`src/rtl/gate_mac_sequencer.sv`:
```
// Gate pre-activation MAC sequencer: sum(W[i]*X[i]) + b over one shared multiplier.
// Ports: clk/rst, start/len/bias command, rd_en/rd_addr/x_data/w_data memory, busy, out_valid/out_ready/out_data result.
module gate_mac_sequencer #(
   parameter int DATA_WIDTH  = 16,
   parameter int FRACT_WIDTH = 8,
   parameter int ADDR_WIDTH  = 6
) (
   input  logic                  clk,
   input  logic                  rst,
   input  logic                  start,
   input  logic [ADDR_WIDTH:0]   len,
   input  logic [DATA_WIDTH-1:0] bias,
   output logic                  rd_en,
   output logic [ADDR_WIDTH-1:0] rd_addr,
   input  logic [DATA_WIDTH-1:0] x_data,
   input  logic [DATA_WIDTH-1:0] w_data,
   output logic                  busy,
   output logic                  out_valid,
   input  logic                  out_ready,
   output logic [DATA_WIDTH-1:0] out_data
);

   localparam int PW = 2*DATA_WIDTH;
   localparam int AW = 2*DATA_WIDTH + ADDR_WIDTH;
   localparam logic [ADDR_WIDTH:0] MAX_LEN = {1'b1, {ADDR_WIDTH{1'b0}}};

   typedef enum logic [2:0] {
      S_IDLE, S_RUN, S_DRAIN, S_FINISH, S_OUT
   } state_t;

   state_t                state_q, state_d;
   logic [ADDR_WIDTH:0]   len_q, len_d;
   logic [DATA_WIDTH-1:0] bias_q, bias_d;
   logic [ADDR_WIDTH-1:0] addr_q, addr_d;
   logic [AW-1:0]         acc_q, acc_d;
   logic [DATA_WIDTH-1:0] out_q, out_d;
   logic                  vld_q;

   logic signed [PW-1:0]  prod_full;
   logic signed [PW-1:0]  prod_sh;
   logic [AW-1:0]         prod_ext;
   logic [AW-1:0]         sum;
   logic [AW-DATA_WIDTH:0] sum_hi;
   logic                  last;

   assign prod_full = $signed(x_data) * $signed(w_data);
   assign prod_sh   = prod_full >>> FRACT_WIDTH;
   assign prod_ext  = {{ADDR_WIDTH{prod_sh[PW-1]}}, prod_sh};
   assign sum       = acc_q + {{(AW-DATA_WIDTH){bias_q[DATA_WIDTH-1]}}, bias_q};
   // Result fits iff all bits from the result sign bit upward agree.
   assign sum_hi    = sum[AW-1:DATA_WIDTH-1];
   assign last      = ({1'b0, addr_q} == len_q - (ADDR_WIDTH+1)'(1));

   assign rd_en     = (state_q == S_RUN);
   assign rd_addr   = addr_q;
   assign busy      = (state_q != S_IDLE);
   assign out_valid = (state_q == S_OUT);
   assign out_data  = out_q;

   always_comb begin
      state_d = state_q;
      len_d   = len_q;
      bias_d  = bias_q;
      addr_d  = '0;
      acc_d   = acc_q;
      out_d   = out_q;
      if (vld_q) acc_d = acc_q + prod_ext;
      unique case (state_q)
         S_IDLE: begin
            if (start) begin
               len_d   = (len > MAX_LEN) ? MAX_LEN : len;
               bias_d  = bias;
               acc_d   = '0;
               state_d = (len == '0) ? S_FINISH : S_RUN;
            end
         end
         S_RUN: begin
            addr_d = addr_q + ADDR_WIDTH'(1);
            if (last) begin
               addr_d  = '0;
               state_d = S_DRAIN;
            end
         end
         S_DRAIN: state_d = S_FINISH;
         S_FINISH: begin
            if ((sum_hi == '0) || (sum_hi == '1))
               out_d = sum[DATA_WIDTH-1:0];
            else if (sum[AW-1])
               out_d = {1'b1, {(DATA_WIDTH-1){1'b0}}};
            else
               out_d = {1'b0, {(DATA_WIDTH-1){1'b1}}};
            state_d = S_OUT;
         end
         S_OUT: if (out_ready) state_d = S_IDLE;
         default: state_d = S_IDLE;
      endcase
   end

   always_ff @(posedge clk) begin
      if (rst) begin
         state_q <= S_IDLE;
         len_q   <= '0;
         bias_q  <= '0;
         addr_q  <= '0;
         acc_q   <= '0;
         out_q   <= '0;
         vld_q   <= 1'b0;
      end else begin
         state_q <= state_d;
         len_q   <= len_d;
         bias_q  <= bias_d;
         addr_q  <= addr_d;
         acc_q   <= acc_d;
         out_q   <= out_d;
         vld_q   <= rd_en;
      end
   end

endmodule

```
`config.mk`:
```
export PLATFORM = ihp-sg13g2
export DESIGN_NAME = gate_mac_sequencer
export DESIGN_NICKNAME = d
export VERILOG_FILES = /design/src/rtl/gate_mac_sequencer.sv
export SDC_FILE = /design/constraint.sdc
export NUM_CORES = 1
export LEC_CHECK = 0
export BUFFER_PORTS_ARGS = -buffer_cell sg13g2_buf_1
export CAP_MARGIN = 20
export CORE_MARGIN = 24
export CORE_UTILIZATION = 60
export CTS_CLUSTER_DIAMETER = 150
export CTS_CLUSTER_SIZE = 6
export DETAILED_ROUTE_END_ITERATION = 7
export HOLD_SLACK_MARGIN = 0.1
export PLACE_DENSITY = 0.77
export SYNTH_ARGS = -nofsm -noshare
export SYNTH_HDL_FRONTEND = slang
export SYNTH_SLANG_ARGS = --single-unit
```
`constraint.sdc`:
```
create_clock -name clk -period 7.7 [get_ports clk]
set_input_delay 0.77 -clock clk [delete_from_list [all_inputs] [get_ports clk]]
set_output_delay 0.77 -clock clk [all_outputs]
set_load 0.03 [all_outputs]
```
==> results.md <==
- Critical path buffers and inverters: 6
- Post-synthesis xor/xnor area fraction: 0.2581
- Rel. slew slack: 0.8263
- Post-synthesis compound-gate area fraction: 0.1924
- Vias after detailed routing: 21309
- Syn-to-layout area delta: 0.6354%
- Delay of the slowest critical-path stage: 0.29 ns
- CP endpoint kind: register
- Yosys reg bits: 87
- First-pass GRT wire length: approximately 120 mm
- Ant. Diodes: 0
- Core Region: 59920 µm²
- Routed Antenna Nets: 0
- Grt Metal3 use: 0.1612
- Simple-gate area share of the yosys netlist: 0.3202
- Overall routing resource usage: 0.1041
- IO buf count: 83
- Clock Latency Late Sink: 0.30 ns
- Multi-input logic area: 28880 µm²
- Seq/Total Area, Yosys: 0.1157
- Postcts setup bufs: 0
- Clk Tree Root Cell: buf_8
- FF+latch area: 4262 µm²
- Slowest CP cell: a221oi_1
- Crit path DAT: 7.11 ns
- CP startpoint kind: input port
- Top cells by area, synth: xnor2_1 (19%), dfrbpq_1 (12%), nand2_1 (9.8%)
- Crit path kind: in2reg
- DRC viols: 0
- Routed wire length: just over 70 mm
- Setup TNS Final: 0 ns
- DPL Wire Length: 60.80 mm
- Full die area: roughly 90000 µm²
- WHS: 0.3059 ns
- Area of the mapped netlist: 36840 µm²
- Main synth FF type: dfrbpq_1
- Yosys synthesis warning count: 1
- Initial DRC count: 1319
- Status: complete, but fails checks
- H-tree levels: 4
- CTS resizes: 0
- Drt via density: 6.333
- Initial antenna violation count: 0
- DRT Pass-1 Iters: 5
- Critical path required time: 7.86 ns
- TritonCTS clock tree: built
- CTS Hold Buffers Added: 0
- Yosys top cell area share: 0.1915
- Initial Util: 0.6149
- RD Place Congestion: 0.5149
- Skew final: 0.01587 ns
- Synth Instances: 3321
- Grt total ovfl: 0
- Cell taking the most area after synthesis: xnor2_1
- RSZ-0062 raised after global routing: false
- Most common cell after layout, fill and taps aside: nand2_1
- Metal2 Use GR: 0.2612
- Most frequent cells in the layout: nand2_1 (498), xnor2_1 (486), o21ai_1 (319), nor2_1 (277), buf_1 (243)
- CTS buffer count: 17
- # clock sinks: 87
- Violated checks: max-fanout violations
- Max-Cap Viols: 0
- CTS max path bufs: 2
- Gr busiest metal: Metal2
- Rows: 64
- Vias in the first global route: 20086
- Final setup viols: 0
- Crit path top cell by count: o21ai_1
- Fill cells: 3414
- Die X: 295.8 µm
- Worst slew pin tran: 0.4356 ns
- Main combinational cell family by area after synthesis: simple AND/OR/NAND/NOR gates
- Final Max Slew Viols: 0
- Final Critical Period: 6.949 ns
- Grt Metal4 use: 0.004688
- CP top delay family: compound AO/OA/AOI/OAI gates
- Tap cells: 0
- Die H: 295.8 µm
- Layout Nets: roughly 3400
- Clock slew seen by the registers of the worst setup and hold paths: 0.03 ns
- Share of layout cells above drive strength 1: 0.01308
- Mux contribution to synthesized area: 0.01330
- Post-Syn Area per Cell: 11.09 µm²
- Fmax: 143.9 MHz
- Max-fanout violation count: 1
- Crit share post-route: 0.9025
- Top Ports: 84
- Synth cell types: 36
- Final hold vios: 0
- Wirelength per Cell: 21.43 µm
- Worst Hold Class: reg2reg
- Max Fanout on Critical Path: 8
- Largest net degree at the start of global routing: 17
==> cell families after synthesis <==
| family | count (synthesis) |
|---|---|
| xor gates and xnor gates | 655 |
| buffers and inverters | 445 |
| other | 1 |
| and+or+nand+nor | 1398 |
| DFF | 87 |
| AOI/OAI and AO/OA | 708 |
| muxes | 27 |
==> Yosys cell counts, drive strengths merged (58+ instances only) <==
| cell | number |
|---|---|
| nand2 | 506 |
| xnor2 | 486 |
| o21ai | 319 |
| buf | 313 |
| nor2 | 278 |
| a21oi | 220 |
| xor2 | 169 |
| inv | 132 |
| and2 | 106 |
| dfrbpq | 87 |
| or2 | 84 |
| nand3 | 76 |
| nand2b | 73 |
| nor3 | 67 |
| a21o | 58 |
| a221oi | 58 |
==> sequential cells by signal (all words and copies together), names as in the netlist <==
register	count
rd_addr	6
state_q	3
len_q	7
out_data	16
acc_q	38
vld_q	1
bias_q	16
==> worst paths after layout <==
kind | endpoint | cells past startpoint | startpoint | slack [ns]
setup / recovery | acc_q[36] | 41 | w_data[3] | 0.75
hold / removal | out_data[2] | 2 | out_data[2] | 0.31
setup reg to reg | out_data[6] | 37 | acc_q[1] | 1.95
hold reg to reg | out_data[2] | 2 | out_data[2] | 0.31
==> through the flow <==
stage / worst slack, ns / instance area [µm²] / std cells / utilization
floorplan: 1.790 / 37470 / 3407 / -
global placement: 0.7948 / 36280 / 3339 / 0.6055
detailed placement: 0.5248 / 36280 / 3339 / 0.6055
CTS: 0.8024 / 37080 / 3365 / 0.6188
global route: 0.01008 / 37080 / 3365 / 0.6188
finish: 0.7506 / 37080 / 3365 / 0.6188
==> final cells by class <==
| class | instances | area share |
|---|---|---|
| multi-input cells | 2788 | 0.7790 |
| flip-flops and latches | 87 | 0.1149 |
| repair buffers | 245 | 0.04805 |
| clock buffers | 17 | 0.02021 |
| inverters | 132 | 0.01943 |
| tie cells | 87 | 0.01703 |
| clock inverters | 9 | 0.001321 |
==> tightest hold or removal path, delay by kind of cell (launching register included) <==
kind / cells / cell delay (ns)
flip-flops: 1 / 0.17
AO/OA/AOI/OAI: 1 / 0.06
buffers and inverters: 1 / 0.03
==> metal layers <==
layer   up-vias  wire, µm
Metal5        -        30
Metal4        8      4228
Metal3      815     30980
Metal1    10957         -
Metal2     9529     36890
Power is not shown: default switching activity piles up to over one toggle a cycle in this logic, so the estimate is an artifact.
